==> config.mk <==
export PLATFORM = asap7
export DESIGN_NAME = addsub_accumulator
export DESIGN_NICKNAME = d
export VERILOG_FILES = /design/src/rtl/addsub_pkg.sv /design/src/rtl/addsub_core.sv /design/src/rtl/addsub_accumulator.sv
export SDC_FILE = /design/constraint.sdc
export NUM_CORES = 1
export LEC_CHECK = 0
export BUFFER_PORTS_ARGS = -buffer_cell BUFx2_ASAP7_75t_R
export CAP_MARGIN = 20
export CORE_ASPECT_RATIO = 1.25
export CORE_MARGIN = 1.5
export CORE_UTILIZATION = 30
export CORNER = TC
export CTS_BUF_LIST = BUFx4_ASAP7_75t_R BUFx8_ASAP7_75t_R BUFx16f_ASAP7_75t_R
export CTS_CLUSTER_SIZE = 16
export DETAILED_ROUTE_END_ITERATION = 10
export GPL_ROUTABILITY_DRIVEN = 1
export GPL_TIMING_DRIVEN = 0
export SYNTH_ARGS = -nofsm -noshare
export SYNTH_HDL_FRONTEND = slang
export SYNTH_SLANG_ARGS = --single-unit
==> constraint.sdc <==
# times in ps, capacitances in fF
create_clock -name clk -period 460 [get_ports clk]
set_input_delay 69 -clock clk [delete_from_list [all_inputs] [get_ports clk]]
set_output_delay 69 -clock clk [all_outputs]
set_load 1 [all_outputs]
==> src/rtl/addsub_pkg.sv <==
// Shared definitions for the add/subtract accumulator: FSM encodings, opcodes
// and the two's-complement overflow rule used on the core result.
package addsub_pkg;

    typedef enum logic [1:0] {
        ST_IDLE = 2'd0,
        ST_EXEC = 2'd1,
        ST_DONE = 2'd2
    } state_t;

    localparam logic OP_ADD = 1'b0;
    localparam logic OP_SUB = 1'b1;

    // Signed overflow from operand and result sign bits. A subtract is an add
    // of ~B, so its operands must differ in sign for the result to overflow.
    function automatic logic ovf_detect(
        input logic a_msb,
        input logic b_msb,
        input logic s_msb,
        input logic op
    );
        logic same_sign;
        same_sign = (op == OP_ADD) ? (a_msb == b_msb) : (a_msb != b_msb);
        return same_sign && (s_msb != a_msb);
    endfunction

endpackage

==> src/rtl/addsub_core.sv <==
// Generic N-bit combinational adder-subtractor: s = a + b or a + ~b + 1.
// cout is bit N of the internal sum, so on subtract it reads 1 = no borrow.
module addsub_core
    import addsub_pkg::*;
#(
    parameter int N = 12
) (
    input  logic [N-1:0] a,
    input  logic [N-1:0] b,
    input  logic         op,
    output logic [N-1:0] s,
    output logic         cout
);

    logic [N-1:0] b_eff;
    logic [N:0]   sum;

    assign b_eff = (op == OP_SUB) ? ~b : b;
    assign sum   = {1'b0, a} + {1'b0, b_eff} + {{N{1'b0}}, op};
    assign s     = sum[N-1:0];
    assign cout  = sum[N];

endmodule

==> src/rtl/addsub_accumulator.sv <==
// Accumulator stage around addsub_core. A command is accepted over a
// valid/ready handshake, executed for one cycle against the accumulator, and
// the result is published with carry, overflow and sticky-overflow flags.
module addsub_accumulator
    import addsub_pkg::*;
#(
    parameter int N = 12
) (
    input  logic         clk,
    input  logic         rst_n,
    input  logic         in_valid,
    output logic         in_ready,
    input  logic [N-1:0] in_data,
    input  logic         in_op,
    input  logic         in_clr,
    output logic [N-1:0] acc,
    output logic         cout,
    output logic         ovf,
    output logic         sticky_ovf,
    output logic         out_valid
);

    state_t       state;
    state_t       state_next;
    logic [N-1:0] b_q;
    logic         op_q;
    logic         clr_q;
    logic         accept;
    logic [N-1:0] core_s;
    logic         core_cout;
    logic         ovf_new;

    addsub_core #(.N(N)) u_core (
        .a    (acc),
        .b    (b_q),
        .op   (op_q),
        .s    (core_s),
        .cout (core_cout)
    );

    assign ovf_new = ovf_detect(acc[N-1], b_q[N-1], core_s[N-1], op_q);
    assign accept  = in_valid && in_ready;

    // State register; reset abandons any in-flight command.
    always_ff @(posedge clk or negedge rst_n) begin
        if (!rst_n) begin
            state <= ST_IDLE;
        end else begin
            state <= state_next;
        end
    end

    // Next state and handshake outputs; in_ready is held low during reset.
    always_comb begin
        state_next = ST_IDLE;
        in_ready   = 1'b0;
        out_valid  = 1'b0;
        case (state)
            ST_IDLE: begin
                in_ready   = rst_n;
                state_next = accept ? ST_EXEC : ST_IDLE;
            end
            ST_EXEC: begin
                state_next = ST_DONE;
            end
            ST_DONE: begin
                in_ready   = rst_n;
                out_valid  = 1'b1;
                state_next = accept ? ST_EXEC : ST_IDLE;
            end
            default: begin
                state_next = ST_IDLE;
            end
        endcase
    end

    // Capture the command operands at accept so later input changes are ignored.
    always_ff @(posedge clk or negedge rst_n) begin
        if (!rst_n) begin
            b_q   <= '0;
            op_q  <= OP_ADD;
            clr_q <= 1'b0;
        end else if (accept) begin
            b_q   <= in_data;
            op_q  <= in_op;
            clr_q <= in_clr;
        end
    end

    // Write back the result and flags at the end of EXEC; clr loads and clears flags.
    always_ff @(posedge clk or negedge rst_n) begin
        if (!rst_n) begin
            acc        <= '0;
            cout       <= 1'b0;
            ovf        <= 1'b0;
            sticky_ovf <= 1'b0;
        end else if (state == ST_EXEC) begin
            if (clr_q) begin
                acc        <= b_q;
                cout       <= 1'b0;
                ovf        <= 1'b0;
                sticky_ovf <= 1'b0;
            end else begin
                acc        <= core_s;
                cout       <= core_cout;
                ovf        <= ovf_new;
                sticky_ovf <= sticky_ovf | ovf_new;
            end
        end
    end

endmodule

==> asap7_excerpts/config.mk <==
# Some lines of asap7/config.mk
# A value set with ?= is a default, which the design's own settings replace.
export DONT_USE_CELLS          = *x1p*_ASAP7* *xp*_ASAP7*
export DONT_USE_CELLS          += SDF* ICG*
export IO_PLACER_H             ?= M4
export IO_PLACER_V             ?= M5
export PLACE_DENSITY ?= 0.60
export MIN_ROUTING_LAYER       ?= M2
export MIN_CLK_ROUTING_LAYER   ?= M4
export MAX_ROUTING_LAYER       ?= M7
==> asap7_excerpts/tech.lef <==
# Some lines of asap7/lef/asap7_tech_1x_201209.lef
LAYER M1
  TYPE ROUTING ;
  DIRECTION VERTICAL ;
  PITCH 0.036 ;
  WIDTH 0.018 ;
END M1
LAYER M2
  TYPE ROUTING ;
  DIRECTION HORIZONTAL ;
  WIDTH 0.018 ;
  PITCH 0.045 0.036 ;
END M2
LAYER M3
  TYPE ROUTING ;
  DIRECTION VERTICAL ;
  PITCH 0.036 ;
  WIDTH 0.018 ;
END M3
LAYER M4
  TYPE ROUTING ;
  DIRECTION HORIZONTAL ;
  PITCH 0.048 ;
  WIDTH 0.024 ;
END M4
LAYER M5
  TYPE ROUTING ;
  DIRECTION VERTICAL ;
  PITCH 0.048 ;
  WIDTH 0.024 ;
END M5
LAYER M6
  TYPE ROUTING ;
  DIRECTION HORIZONTAL ;
  PITCH 0.064 ;
  WIDTH 0.032 ;
END M6
LAYER M7
  TYPE ROUTING ;
  DIRECTION VERTICAL ;
  PITCH 0.064 ;
  WIDTH 0.032 ;
  TYPE ROUTING ;
  DIRECTION VERTICAL ;
END M7
# Some lines of asap7/lef/asap7sc7p5t_28_R_1x_220121a.lef
SITE asap7sc7p5t
  CLASS CORE ;
  SIZE 0.054 BY 0.270 ;
END asap7sc7p5t
==> asap7_excerpts/setRC.tcl <==
# Some lines of asap7/setRC.tcl
# Resistance in kohm and capacitance in fF, per um of wire. Final timing uses extracted values instead.
set_layer_rc -layer M2 -resistance 4.62311E-02 -capacitance 1.84542E-01
set_layer_rc -layer M3 -resistance 3.63251E-02 -capacitance 1.53955E-01
set_layer_rc -layer M4 -resistance 2.03083E-02 -capacitance 1.89434E-01
set_layer_rc -layer M5 -resistance 1.93005E-02 -capacitance 1.71593E-01
set_layer_rc -layer M6 -resistance 1.18619E-02 -capacitance 1.76146E-01
set_layer_rc -layer M7 -resistance 1.25311E-02 -capacitance 1.47030E-01
set_wire_rc -signal -resistance 3.23151E-02 -capacitance 1.73323E-01
set_wire_rc -clock -resistance 5.13971E-02 -capacitance 1.44549E-01
==> asap7_excerpts/cells.lib <==
/* An excerpt, not the whole library; the values are those that the flow read. Cells: for some kinds
   of gate, the type with the most total area after synthesis of the first run. It also covers part
   of the worst setup path after layout of the first run. Some of that path's arcs have their delay
   table, with only the index points near the path's slews and loads. Of an arc's conditions, only
   those that set its delay on the path are kept. Further tables are examples, with their first few
   index points only. All files have the units and conditions of the first. Other cells, attributes
   and tables are omitted. */
/* asap7/lib/NLDM/asap7sc7p5t_AO_RVT_TT_nldm_211120.lib.gz */
library (asap7sc7p5t_AO_RVT_TT_nldm_211120) {
  delay_model : table_lookup;
  capacitive_load_unit (1,ff);
  leakage_power_unit : "1pW";
  time_unit : "1ps";
  voltage_unit : "1V";
  nom_temperature : 25;
  nom_voltage : 0.7;
  operating_conditions (PVT_0P7V_25C) {
    process : 1;
    temperature : 25;
    voltage : 0.7;
  }
  cell (AO21x1_ASAP7_75t_R) {
    area : 0.08748;
    leakage_power () {
      value : 121.333;
    }
    pin (Y) {
      direction : output;
      function : "(A1 * A2) + (B)";
      max_capacitance : 46.08;
    }
    pin (A1) {
      direction : input;
      capacitance : 0.556025;
    }
    pin (A2) {
      direction : input;
      capacitance : 0.57002;
    }
    pin (B) {
      direction : input;
      capacitance : 0.570737;
    }
  }
}
/* asap7/lib/NLDM/asap7sc7p5t_INVBUF_RVT_TT_nldm_220122.lib.gz */
library (asap7sc7p5t_INVBUF_RVT_TT_nldm_211120) {
  lu_table_template (delay_template_7x7_x1) {
    variable_1 : input_net_transition;
    variable_2 : total_output_net_capacitance;
  }
  cell (BUFx3_ASAP7_75t_R) {
    area : 0.08748;
    pin (Y) {
      direction : output;
      function : "A";
      max_capacitance : 92.16;
      timing () {
        related_pin : "A";
        timing_sense : positive_unate;
        timing_type : combinational;
        cell_fall (delay_template_7x7_x1) {
          index_1 ("10, 20");
          index_2 ("5.76, 11.52");
          values ( \
            "24.3236, 30.9962", \
            "27.9728, 34.4761" \
          );
        }
      }
    }
    pin (A) {
      direction : input;
      capacitance : 0.62959;
    }
  }
}
/* asap7/lib/NLDM/asap7sc7p5t_OA_RVT_TT_nldm_211120.lib.gz */
library (asap7sc7p5t_OA_RVT_TT_nldm_211120) {
  lu_table_template (delay_template_7x7_x1) {
    variable_1 : input_net_transition;
    variable_2 : total_output_net_capacitance;
  }
  cell (OA211x2_ASAP7_75t_R) {
    area : 0.11664;
    pin (Y) {
      direction : output;
      function : "(A1 * B * C) + (A2 * B * C)";
      max_capacitance : 92.16;
      timing () {
        related_pin : "A1";
        timing_sense : positive_unate;
        timing_type : combinational;
        cell_fall (delay_template_7x7_x1) {
          index_1 ("5, 10, 20");
          index_2 ("1.44, 2.88");
          values ( \
            "31.6938, 35.6554", \
            "32.9037, 36.8356", \
            "35.2463, 39.199" \
          );
        }
      }
    }
    pin (A1) {
      direction : input;
      capacitance : 0.488092;
    }
    pin (A2) {
      direction : input;
      capacitance : 0.516908;
    }
    pin (B) {
      direction : input;
      capacitance : 0.393812;
    }
    pin (C) {
      direction : input;
      capacitance : 0.404454;
    }
  }
  cell (OA21x2_ASAP7_75t_R) {
    area : 0.10206;
    leakage_power () {
      value : 177.822;
    }
    pin (Y) {
      direction : output;
      function : "(A1 * B) + (A2 * B)";
      max_capacitance : 92.16;
      timing () {
        related_pin : "A1";
        timing_sense : positive_unate;
        timing_type : combinational;
        cell_fall (delay_template_7x7_x1) {
          index_1 ("5, 10, 20, 40");
          index_2 ("2.88, 5.76");
          values ( \
            "27.3456, 33.0815", \
            "28.5936, 34.3381", \
            "31.1131, 36.8611", \
            "35.7356, 41.5246" \
          );
        }
      }
    }
    pin (A1) {
      direction : input;
      capacitance : 0.554684;
    }
    pin (A2) {
      direction : input;
      capacitance : 0.584891;
    }
    pin (B) {
      direction : input;
      capacitance : 0.572654;
    }
  }
}
/* asap7/lib/NLDM/asap7sc7p5t_SEQ_RVT_TT_nldm_220123.lib */
library (asap7sc7p5t_SEQ_RVT_TT_nldm_220123) {
  lu_table_template (delay_template_7x7) {
    variable_1 : input_net_transition;
    variable_2 : total_output_net_capacitance;
  }
  power_lut_template (passive_power_template_7x1) {
    variable_1 : input_transition_time;
  }
  cell (DFFASRHQNx1_ASAP7_75t_R) {
    area : 0.37908;
    leakage_power () {
      value : 288.555;
    }
    pin (QN) {
      direction : output;
      function : "IQN";
      max_capacitance : 46.08;
      timing () {
        related_pin : "CLK";
        timing_sense : non_unate;
        timing_type : rising_edge;
        cell_fall (delay_template_7x7) {
          index_1 ("20, 40");
          index_2 ("1.44, 2.88");
          values ( \
            "63.2169, 72.3062", \
            "68.8819, 77.9739" \
          );
        }
      }
    }
    pin (CLK) {
      direction : input;
      capacitance : 0.462899;
      internal_power () {
        when : "(!D * !RESETN * !SETN * !QN)";
        rise_power (passive_power_template_7x1) {
          index_1 ("5, 10");
          values ( \
            "0.267014, 0.264108" \
          );
        }
      }
    }
    pin (D) {
      direction : input;
      capacitance : 0.561679;
    }
    pin (RESETN) {
      direction : input;
      capacitance : 0.73979;
    }
    pin (SETN) {
      direction : input;
      capacitance : 1.07945;
    }
    ff (IQN,IQNN) {
      clear : "!SETN";
      clocked_on : "CLK";
      next_state : "!D";
      preset : "!RESETN";
    }
  }
}
/* asap7/lib/NLDM/asap7sc7p5t_SIMPLE_RVT_TT_nldm_211120.lib.gz */
library (asap7sc7p5t_SIMPLE_RVT_TT_nldm_211120) {
  lu_table_template (delay_template_7x7_x1) {
    variable_1 : input_net_transition;
    variable_2 : total_output_net_capacitance;
  }
  power_lut_template (power_template_7x7_x1) {
    variable_1 : input_transition_time;
    variable_2 : total_output_net_capacitance;
  }
  cell (MAJx2_ASAP7_75t_R) {
    area : 0.13122;
    pin (Y) {
      direction : output;
      function : "(A * B) + (A * C) + (B * C)";
      max_capacitance : 92.16;
      timing () {
        related_pin : "C";
        timing_sense : positive_unate;
        timing_type : combinational;
        when : "(!A * B)";
        cell_fall (delay_template_7x7_x1) {
          index_1 ("10, 20, 40");
          index_2 ("1.44, 2.88");
          values ( \
            "28.7274, 32.2831", \
            "31.6061, 35.1627", \
            "36.8218, 40.3671" \
          );
        }
      }
    }
    pin (A) {
      direction : input;
      capacitance : 0.597618;
    }
    pin (B) {
      direction : input;
      capacitance : 1.12771;
    }
    pin (C) {
      direction : input;
      capacitance : 0.95901;
    }
  }
  cell (NAND2x1_ASAP7_75t_R) {
    area : 0.08748;
    pin (Y) {
      direction : output;
      function : "(!A) + (!B)";
      max_capacitance : 46.08;
      timing () {
        related_pin : "A";
        timing_sense : negative_unate;
        timing_type : combinational;
        cell_rise (delay_template_7x7_x1) {
          index_1 ("10, 20, 40, 80");
          index_2 ("0.72, 1.44");
          values ( \
            "12.0925, 15.154", \
            "15.7507, 18.7545", \
            "21.3315, 25.3203", \
            "29.1912, 34.8475" \
          );
        }
      }
    }
    pin (A) {
      direction : input;
      capacitance : 0.990183;
    }
    pin (B) {
      direction : input;
      capacitance : 0.990331;
    }
  }
  cell (OR2x2_ASAP7_75t_R) {
    area : 0.08748;
    pin (Y) {
      direction : output;
      function : "(A) + (B)";
      max_capacitance : 92.16;
      timing () {
        related_pin : "A";
        timing_sense : positive_unate;
        timing_type : combinational;
        cell_fall (delay_template_7x7_x1) {
          index_1 ("40, 80");
          index_2 ("1.44, 2.88");
          values ( \
            "31.9169, 35.3714", \
            "38.7276, 42.3863" \
          );
        }
      }
    }
    pin (A) {
      direction : input;
      capacitance : 0.506717;
    }
    pin (B) {
      direction : input;
      capacitance : 0.520764;
    }
  }
  cell (XNOR2x2_ASAP7_75t_R) {
    area : 0.16038;
    leakage_power () {
      value : 236.537;
    }
    pin (Y) {
      direction : output;
      function : "(A * B) + (!A * !B)";
      max_capacitance : 92.16;
      internal_power () {
        related_pin : "B";
        when : "!A";
        rise_power (power_template_7x7_x1) {
          index_1 ("5, 10, 20");
          index_2 ("1.44, 2.88");
          values ( \
            "0.489691, 0.497529", \
            "0.485732, 0.493245", \
            "0.479902, 0.487415" \
          );
        }
      }
    }
    pin (A) {
      direction : input;
      capacitance : 0.972655;
    }
    pin (B) {
      direction : input;
      capacitance : 0.940348;
    }
  }
}
Use of the excerpt's cells after synthesis of the first run
Instances and area
  DFFASRHQNx1: number 31, area of all instances 11.751 µm²
  XNOR2x2: number 17, area of all instances 2.726 µm²
  AO21x1: number 26, area of all instances 2.274 µm²
  OA21x2: number 18, area of all instances 1.837 µm²
  NAND2x1: number 10, area of all instances 0.875 µm²
  OR2x2: number 10, area of all instances 0.875 µm²
  OA211x2: number 7, area of all instances 0.816 µm²
  MAJx2: number 4, area of all instances 0.525 µm²
  BUFx3: number 2, area of all instances 0.175 µm²
  other types (27): number 166, area of all instances 15.703 µm²
  all cells: number 291, area of all instances 37.558 µm²

Slew, load and delay along the final worst setup path of the first run
With extracted wires. A load is pins plus wire; the timer also models wire resistance, so a delay can differ from the table's value at that load.
Launch
  path type: flip-flop to flip-flop
  launch clock arrival: 55.7 ps
Arcs
  DFFASRHQNx1: pins CLK to QN, transitions rise to fall, input wire delay 0.0 ps, input transition 22.2 ps, fanout 2, load capacitance 2.37 fF, cell delay 69.6 ps, arrival at the output 125.4 ps
  BUFx6f: pins A to Y, transitions fall to fall, input wire delay 0.2 ps, input transition 35.1 ps, fanout 8, load capacitance 5.79 fF, cell delay 27.7 ps, arrival at the output 153.4 ps
  BUFx3: pins A to Y, transitions fall to fall, input wire delay 1.2 ps, input transition 13.0 ps, fanout 10, load capacitance 9.45 fF, cell delay 28.3 ps, arrival at the output 182.8 ps
  NAND2x1: pins A to Y, transitions fall to rise, input wire delay 3.0 ps, input transition 29.6 ps, fanout 1, load capacitance 0.64 fF, cell delay 18.0 ps, arrival at the output 203.8 ps
  OA21x2: pins B to Y, transitions rise to rise, input wire delay 0.0 ps, input transition 17.3 ps, fanout 1, load capacitance 2.03 fF, cell delay 26.1 ps, arrival at the output 230.0 ps
  FAx1: pins B to CON, transitions rise to fall, input wire delay 0.1 ps, input transition 15.2 ps, fanout 3, load capacitance 2.66 fF, cell delay 30.2 ps, arrival at the output 260.3 ps
  OR2x2: pins A to Y, transitions fall to fall, input wire delay 0.4 ps, input transition 47.6 ps, fanout 1, load capacitance 1.25 fF, cell delay 32.7 ps, arrival at the output 293.4 ps
  MAJx2: pins C to Y, transitions fall to fall, input wire delay 0.1 ps, input transition 11.2 ps, fanout 1, load capacitance 0.56 fF, cell delay 26.9 ps, arrival at the output 320.4 ps
  OA31x2: pins B1 to Y, transitions fall to fall, input wire delay 0.0 ps, input transition 10.5 ps, fanout 2, load capacitance 1.83 fF, cell delay 29.4 ps, arrival at the output 349.8 ps
  OA21x2: pins A1 to Y, transitions fall to fall, input wire delay 0.1 ps, input transition 14.9 ps, fanout 3, load capacitance 3.50 fF, cell delay 30.8 ps, arrival at the output 380.7 ps
  OA211x2: pins A1 to Y, transitions fall to fall, input wire delay 0.7 ps, input transition 19.1 ps, fanout 2, load capacitance 2.07 fF, cell delay 36.7 ps, arrival at the output 418.1 ps
  OA22x2: pins B1 to Y, transitions fall to fall, input wire delay 0.3 ps, input transition 17.8 ps, fanout 1, load capacitance 1.28 fF, cell delay 29.0 ps, arrival at the output 447.3 ps
  MAJx2: pins C to Y, transitions fall to fall, input wire delay 0.2 ps, input transition 11.4 ps, fanout 1, load capacitance 1.13 fF, cell delay 28.4 ps, arrival at the output 475.9 ps
  OAI22x1: pins B2 to Y, transitions fall to rise, input wire delay 0.0 ps, input transition 11.2 ps, fanout 1, load capacitance 0.65 fF, cell delay 13.7 ps, arrival at the output 489.7 ps
End of the path
  data arrival time: 489.7 ps
  required time: 496.8 ps
  path slack: 7.1 ps

==> results of run 1 <==
-- final timing paths --
| check | to | cells after the start | from |
|---|---|---|---|
| max | cout | 13 | op_q |
| min | op_q | 2 | in_op |
| max reg2reg | cout | 13 | op_q |
| min reg2reg | cout | 1 | cout |
| max in group asynchronous | ovf | 1 | rst_n |
| min in group asynchronous | b_q[4] | 1 | rst_n |
-- cell type report --
class / instances / area [um^2] / share of cell area
buffer: 19 / 1.750 / 0.03865
clock buffer: 7 / 0.8602 / 0.01900
clock inverter: 1 / 0.08748 / 0.001932
inverter: 34 / 1.502 / 0.03317
multi-input combinational: 206 / 22.58 / 0.4989
sequential: 31 / 11.75 / 0.2596
tap: 90 / 2.624 / 0.05797
tie: 31 / 1.356 / 0.02995
timing repair buffer: 37 / 2.756 / 0.06087
-- flip-flops by register name, summed over array words and instances, names as in the netlist --
signal / cells
op_q: 1
b_q: 12
ovf: 1
clr_q: 1
state: 2
sticky_ovf: 1
cout: 1
acc: 12
-- repair_timing --
action | CTS | global route
setup endpoints to repair | 2 | 1
pin swaps | 0 | 2
setup buffers | 1 | 3
gates cloned | 0 | 0
hold endpoints to repair | 0 | 0
hold buffers | 0 | 0
-- per-stage QoR --
stage	hold WS [ps]	utilization	instance area [um^2]
finish	30.82	0.3730	45.27
global route	27.96	0.3730	45.27
CTS	30.37	0.3708	45.01
detailed placement	58.10	0.3623	43.97
global placement	57.52	0.3623	43.97
floorplan	47.84	-	38.94
-- power breakdown --
part           internal [mW]  switching (mW)
logic                  0.198           0.172
clock network         0.0351          0.0307
registers              0.102          0.0254
-- worst max-delay path, cell delays in order (launching register included) --
cell,delay (ps)
DFFASRHQNx1,70
BUFx6f,28
BUFx3,28
NAND2x1,18
OA21x2,26
FAx1,30
OR2x2,33
MAJx2,27
OA31x2,29
OA21x2,31
OA211x2,37
OA22x2,29
MAJx2,28
OAI22x1,14
-- layout by cell type, fill, tap and decap left out, drive strengths merged, types with 4 or more instances in the layout --
| cell | netlist | layout |
|---|---|---|
| OA21 | 18 | 18 |
| INV | 34 | 35 |
| AO21 | 27 | 27 |
| AOI21 | 4 | 4 |
| XNOR2 | 22 | 22 |
| AND3 | 11 | 11 |
| TIEHI | 1 | 31 |
| OA211 | 7 | 7 |
| OR3 | 20 | 20 |
| AND4 | 7 | 7 |
| AND2 | 10 | 10 |
| DFFASRHQN | 31 | 31 |
| NOR2 | 17 | 17 |
| OR2 | 10 | 10 |
| NAND2 | 10 | 10 |
| MAJ | 4 | 4 |
| OR4 | 6 | 6 |
| BUF | 19 | 63 |
| OAI21 | 9 | 9 |
| OA22 | 6 | 6 |
-- layer usage --
layer	global-route usage	vias to the layer above	routed length, um
M1	-	1108	-
M2	0.1031	1618	310
M3	0.1125	112	447
M4	0.01358	22	51
M5	0.01703	0	25
M6	0	0	0
M7	0	-	0
-- kinds of logic after synthesis --
family,synth area share
XOR/XNOR,0.1044
flip-flops,0.3129
other,0.001165
buffers and inverters,0.08463
adder cells (fa/ha/maj),0.01941
AND/OR/NAND/NOR,0.2360
AO/OA/AOI/OAI,0.2415
==> summary.md, run 1 <==
| Metric | Value |
|---|---|
| Vias | `around 2900` |
| Placed insts | `~440` |
| Setup TNS | `0 ps` |
| Antenna-violating nets left | `0` |
| CP Capture Type | `flip-flop` |
| Period Utilization, post-route | `0.9846` |
| Vias per cell | `around 6.3` |
| Cells after synthesis | `slightly below 300` |
| Maximum VDD drop | `between 0.002 and 0.003 V` |
| Crit start category | `flip-flop` |
| Resized Gates After CTS | `0` |
| Root Driver | `BUFx4` |
| Die extent in x | `between 10 and 15 um` |
| WP data arrival | `490 ps` |
| Final Instance Count excl. Fillers | `approximately 460` |
| Pwr dens | `approximately 12000 mW/mm^2` |
| First-pass GRT wire length | `between 1000 and 1500 um` |
| Max-cap violations | `0` |
| DRC | `0` |
| Die Height | `~16 um` |
| Seq/Total Area, Yosys | `0.3129` |
| Die ar. | `between 200 and 250 um^2` |
| Clk buf depth | `2` |
| Clk slew on worst S/H paths | `~22 ps` |
| Final Wtd Congestion | `approximately 0.55` |
| Final HPWL DP | `around 640 um` |
| DRT iter0 DRCs | `slightly below 80` |
| Synth cell count leaders | `INVx1 (33), DFFASRHQNx1 (31), AO21x1 (26)` |
| Synth unique cells | `36` |
| Top post-synthesis cells by area | `DFFASRHQNx1 (31%), XNOR2x2 (7.3%), AO21x1 (6.1%)` |
| Asr flop ratio synth | `1.000` |
| Share of layout cells above drive strength 1 | `0.3907` |
| CTS Buf Count | `5` |
| Fill cells | `633` |
| Final Hold Vio Count | `0` |
| Flops & latches, synth | `31` |
| Post-synth top flop | `DFFASRHQNx1` |
| Leak pwr | `between 30 and 40 nW` |
| Largest net degree at the start of global routing | `34` |
| Leading area contributor after synthesis | `DFFASRHQNx1` |
| Final nets | `about 380` |
| Drt total wl | `between 800 and 900 um` |
| Post-DR wirelength/cell | `approximately 1.8 um` |
| Run status | `complete, no violations` |
| Min cycle time layout | `between 400 and 500 ps` |
| Final slew viol count | `0` |
| Reg2Reg Setup Slack | `around 7.1 ps` |
| Row count | `between 40 and 50` |
| Total gr overflow | `0` |
| CORE AREA | `121.4 um^2` |
| Worst Setup Slack, final | `between 7 and 8 ps` |
| CP max FO | `10` |
| Pre-CTS setup slack | `-30.49 ps` |
| Yosys warns | `1` |
| All-Layer GR Usage | `0.05120` |
| CP required | `between 400 and 500 ps` |
| Avg Inst Size Synth | `between 0.1 and 0.15 um^2` |
| Vias in the first global route | `2657` |
| CTS tree | `built` |
| Top cell type's share of synthesized area | `0.3129` |
| Max Clock Skew | `~3.4 ps` |
| Iteration count of the initial detailed-routing pass | `2` |
| Initial Util | `0.3094` |
| Slew HR | `0.5420` |
| Area Growth Syn to Fin | `20.54%` |
| Ports | `34` |
| Count leader, synth | `INVx1` |
| PortBufs | `33` |
| Diode count | `0` |
| WS Path Type | `reg -> reg` |
| Sink Count | `31` |
| Mapped Area | `between 30 and 40 um^2` |
| FMAX | `around 2200 MHz` |
| Slew @ Worst Pin | `approximately 150 ps` |
| Pwr Total | `around 0.56 mW` |
| Skew-Pair Late Insertion Delay | `about 56 ps` |
| HP Class | `in -> reg` |
| Setup-failing EPs final | `0` |
| Htree depth | `2` |
Power figures use the tool's default switching activity.
==> inputs of run 2 (changes only) <==
CORE_MARGIN = 1   (was 1.5)
SYNTH_HIERARCHICAL = 1   (was unset)
SYNTH_MINIMUM_KEEP_SIZE = 0   (was unset)
==> run 2 against run 1 <==
  * Synthesized area rose by 6.8%
  * Die area fell by 8.7%
  * Via count fell by 0.59%
  * Utilization fell by 0.89 points
  * Global-route usage rose by 0.22 points
  * Clock power fell by 3.0%
  * Cell count rose by 6.1%
  * Sequential share of layout area fell by 1.3 points
  * Largest cell class unchanged
==> summary.md, run 2 <==
| Metric | Value |
|---|---|
| CORE AREA | `130.9 um^2 (+7.8%)` |
| Htree depth | `2 (unchanged)` |
| Most common cell after layout, fill and taps aside | `INVx1` |
| Clk slew on worst S/H paths | `20 ps (-2 ps)` |
| Pwr Total | `0.6705 mW (+19%)` |
| Cell internal pwr | `0.3905 mW (+17%)` |
| Final HPWL DP | `637.2 um (+0.27%)` |
| Vias in the first global route | `2743 (+3.2%)` |
| Final Hold Vio Count | `0 (unchanged)` |
| Worst Setup Slack, final | `31.82 ps (+24.75 ps)` |
| Sw frac | `0.4175 (+0.01215)` |
| Synth cell count leaders | `INVx1 (45), AO21x1 (39), DFFASRHQNx1 (31)` |
| M4 Wirelength | `27 um (-47%)` |
| Period Utilization, post-route | `0.9308 (-0.05381)` |
| Power share of the combinational group | `0.716 (+0.059)` |
| Min cycle time layout | `428.2 ps (-24.75 ps)` |
| Final Wtd Congestion | `0.5442 (-0.60%)` |
| Post-Layout Inst Area | `47.65 um^2 (+5.2%)` |
| Reg power frac | `0.189 (-0.037)` |
| Hold Slack | `33.89 ps (+3.066 ps)` |
| Sink Count | `31 (unchanged)` |
| Initial Util | `0.3066 (-0.002868)` |
| Largest regs | `acc (12), b_q (12), state (2)` |
| DRT iter0 DRCs | `45 (-42%)` |
| Max-cap violations | `0 (unchanged)` |
| M2 Routed Length | `300 um (-3.2%)` |
| All-Layer GR Usage | `0.05345 (+0.002247)` |
| Final Instance Count excl. Fillers | `484 (+6.1%)` |
| CP Capture Type | `flip-flop` |
| Iteration count of the initial detailed-routing pass | `3 (+1)` |
| Pwr dens | `14070 mW/mm^2 (+13%)` |
| Leak pwr | `31.94 nW (+4.1%)` |
| Yosys warns | `33 (+32)` |
| Diode count | `0 (unchanged)` |
| Hold-fix buffers, CTS | `0 (unchanged)` |
| FMAX | `2335 MHz (+5.8%)` |
| Crit start category | `flip-flop` |
| Count leader, synth | `INVx1` |
| DRC | `0 (unchanged)` |
| Share of layout cells above drive strength 1 | `0.3872 (-0.003531)` |
| Resized Gates After CTS | `0 (unchanged)` |
| Placed insts | `475 (+7.0%)` |
| Ports | `34 (unchanged)` |
| Setup TNS | `0 ps (unchanged)` |
| Setup-failing EPs final | `0 (unchanged)` |
| Pre-CTS setup slack | `-30.25 ps (+0.2370 ps)` |
| Area Growth Syn to Fin | `18.75%` |
| Vias | `2843 (-0.59%)` |
| PortBufs | `33 (unchanged)` |
| Drt total wl | `768 um (-8.0%)` |
| Share of the core filled with cells | `0.3640 (-0.008932)` |
| Run status | `complete, no violations` |
| Total gr overflow | `0 (unchanged)` |
| Maximum VDD drop | `0.002280 V (-9.8%)` |
| Cells after synthesis | `318 (+9.3%)` |
| Antenna-violating nets left | `0 (unchanged)` |
| Placed instance area | `46.58 um^2 (+5.9%)` |
| Die Height | `14.93 um (-3.7%)` |
| Root Driver | `BUFx4` |
| Asr flop ratio synth | `1.000 (unchanged)` |
| M3 wire len | `415 um (-7.2%)` |
| Synth unique cells | `37 (+2.8%)` |
| Max Clock Skew | `3.510 ps (+0.09348 ps)` |
| Die extent in x | `12.34 um (-5.1%)` |
| Slew HR | `0.5465 (+0.004516)` |
| Sw Pwr | `0.2800 mW (+23%)` |
| Top cell type's share of synthesized area | `0.2929 (-0.02001)` |
| Most frequent cells in the layout | `INVx1 (45), AO21x1 (39), BUFx2 (38), DFFASRHQNx1 (31), TIEHIx1 (31)` |
| Row count | `47 (+4.4%)` |
| CP required | `496 ps (about the same)` |
| Final nets | `407 (+6.3%)` |
| WP data arrival | `464 ps (-25 ps)` |
| Clk buf depth | `2 (unchanged)` |
| Leading area contributor after synthesis | `DFFASRHQNx1` |
| CTS Buf Count | `5 (unchanged)` |
| WS Path Type | `reg -> reg` |
| Slew @ Worst Pin | `145.1 ps (-1.445 ps)` |
| Top post-synthesis cells by area | `DFFASRHQNx1 (29%), AO21x1 (8.5%), XNOR2x2 (8.4%)` |
| Seq/Total Area, Yosys | `0.2929 (-0.02001)` |
| First-pass GRT wire length | `1296 um (-2.2%)` |
| Mapped Area | `40.12 um^2 (+6.8%)` |
| Post-DR wirelength/cell | `1.587 um (-13%)` |
| Vias per cell | `5.874 (-6.3%)` |
| Flops & latches, synth | `31 (unchanged)` |
| Final slew viol count | `0 (unchanged)` |
| Unrepaired setup endpoints after global routing | `no` |
| Avg Inst Size Synth | `0.1262 um^2 (-2.2%)` |
| Largest net degree at the start of global routing | `34 (unchanged)` |
| Clock network fraction of design power | `0.095 (-0.022)` |
| Die ar. | `184.3 um^2 (-8.7%)` |
| CTS tree | `built` |
| Skew-Pair Late Insertion Delay | `54 ps (-2 ps)` |
| HP Class | `in -> reg` |
| CP max FO | `19 (+9)` |
| Post-synth top flop | `DFFASRHQNx1` |
run 2: cell types whose count changed after synthesis, moves of 11 or more:
cell / previous run / this run
AO21x1: 26 / 39
AOI21x1: 4 / 15
INVx1: 33 / 45
NAND2x1: 10 / 28
OA211x2: 7 / 23
OR3x1: 20 / 7
run 2: kinds of logic after synthesis:
kind of cell,share of synthesized area
adder cells (fa/ha/maj),0.02144
XOR/XNOR,0.1290
buffers and inverters,0.08975
AO/OA/AOI/OAI,0.2667
AND/OR/NAND/NOR,0.1991
flip-flops,0.2929
other,0.001090
run 2: layer usage:
| metal | share of wire | GRT usage |
|---|---|---|
| M2 | 0.39 | 0.1137 |
| M3 | 0.54 | 0.1156 |
| M4 | 0.035 | 0.01007 |
| M5 | 0.033 | 0.01839 |
| M6 | 0 | 0 |
| M7 | 0 | 0 |
run 2: area by class of cell:
class                   instances  area (um^2)
plain buffers                  12        1.298
clock buffers                   8       0.9623
fillers                       688        83.24
inverters                      49        2.231
multi-input cells             224        24.73
flip-flops and latches         31        11.75
well taps                      94        2.741
tie cells                      31        1.356
repair buffers                 35        2.581
run 2: path summary, 6_finish.rpt:
check	startpoint	end	slack (ps)	depth (start not counted)
worst max register to register	op_q	acc[10]	32	13
max in group asynchronous	rst_n	b_q[10]	390	1
worst min register to register	acc[3]	acc[3]	57	1
worst max-delay path	op_q	acc[10]	32	13
min in group asynchronous	rst_n	b_q[2]	34	1
worst min-delay path	in_data[9]	b_q[9]	34	2
run 2: timing repair:
action,4_1_cts,5_1_grt
endpoints found under the hold margin,0,0
setup buffers,2,0
setup endpoints to repair,3,0
run 2: critical path, cell delays in order (launching register included):
cell and delay [ps]:
DFFASRHQNx1 71, INVx1 29, BUFx6f 33, XOR2x2 33, FAx1 30, NAND2x1 17, MAJx2 32, NAND2x1 18
OA211x2 32, OA21x2 24, XNOR2x1 24, NAND2x1 10, OA211x2 38, AOI21x1 13
run 2: power by group through the flow:
| stage | Combinational (mW) | Clock (mW) | Sequential (mW) |
|---|---|---|---|
| after CTS | 0.483 | 0.0655 | 0.127 |
| after floorplan | 0.415 | 0 | 0.126 |
| after global placement | 0.474 | 0 | 0.129 |
| final | 0.480 | 0.0639 | 0.127 |
| after detailed placement | 0.478 | 0 | 0.129 |
| after global routing | 0.506 | 0.0680 | 0.129 |
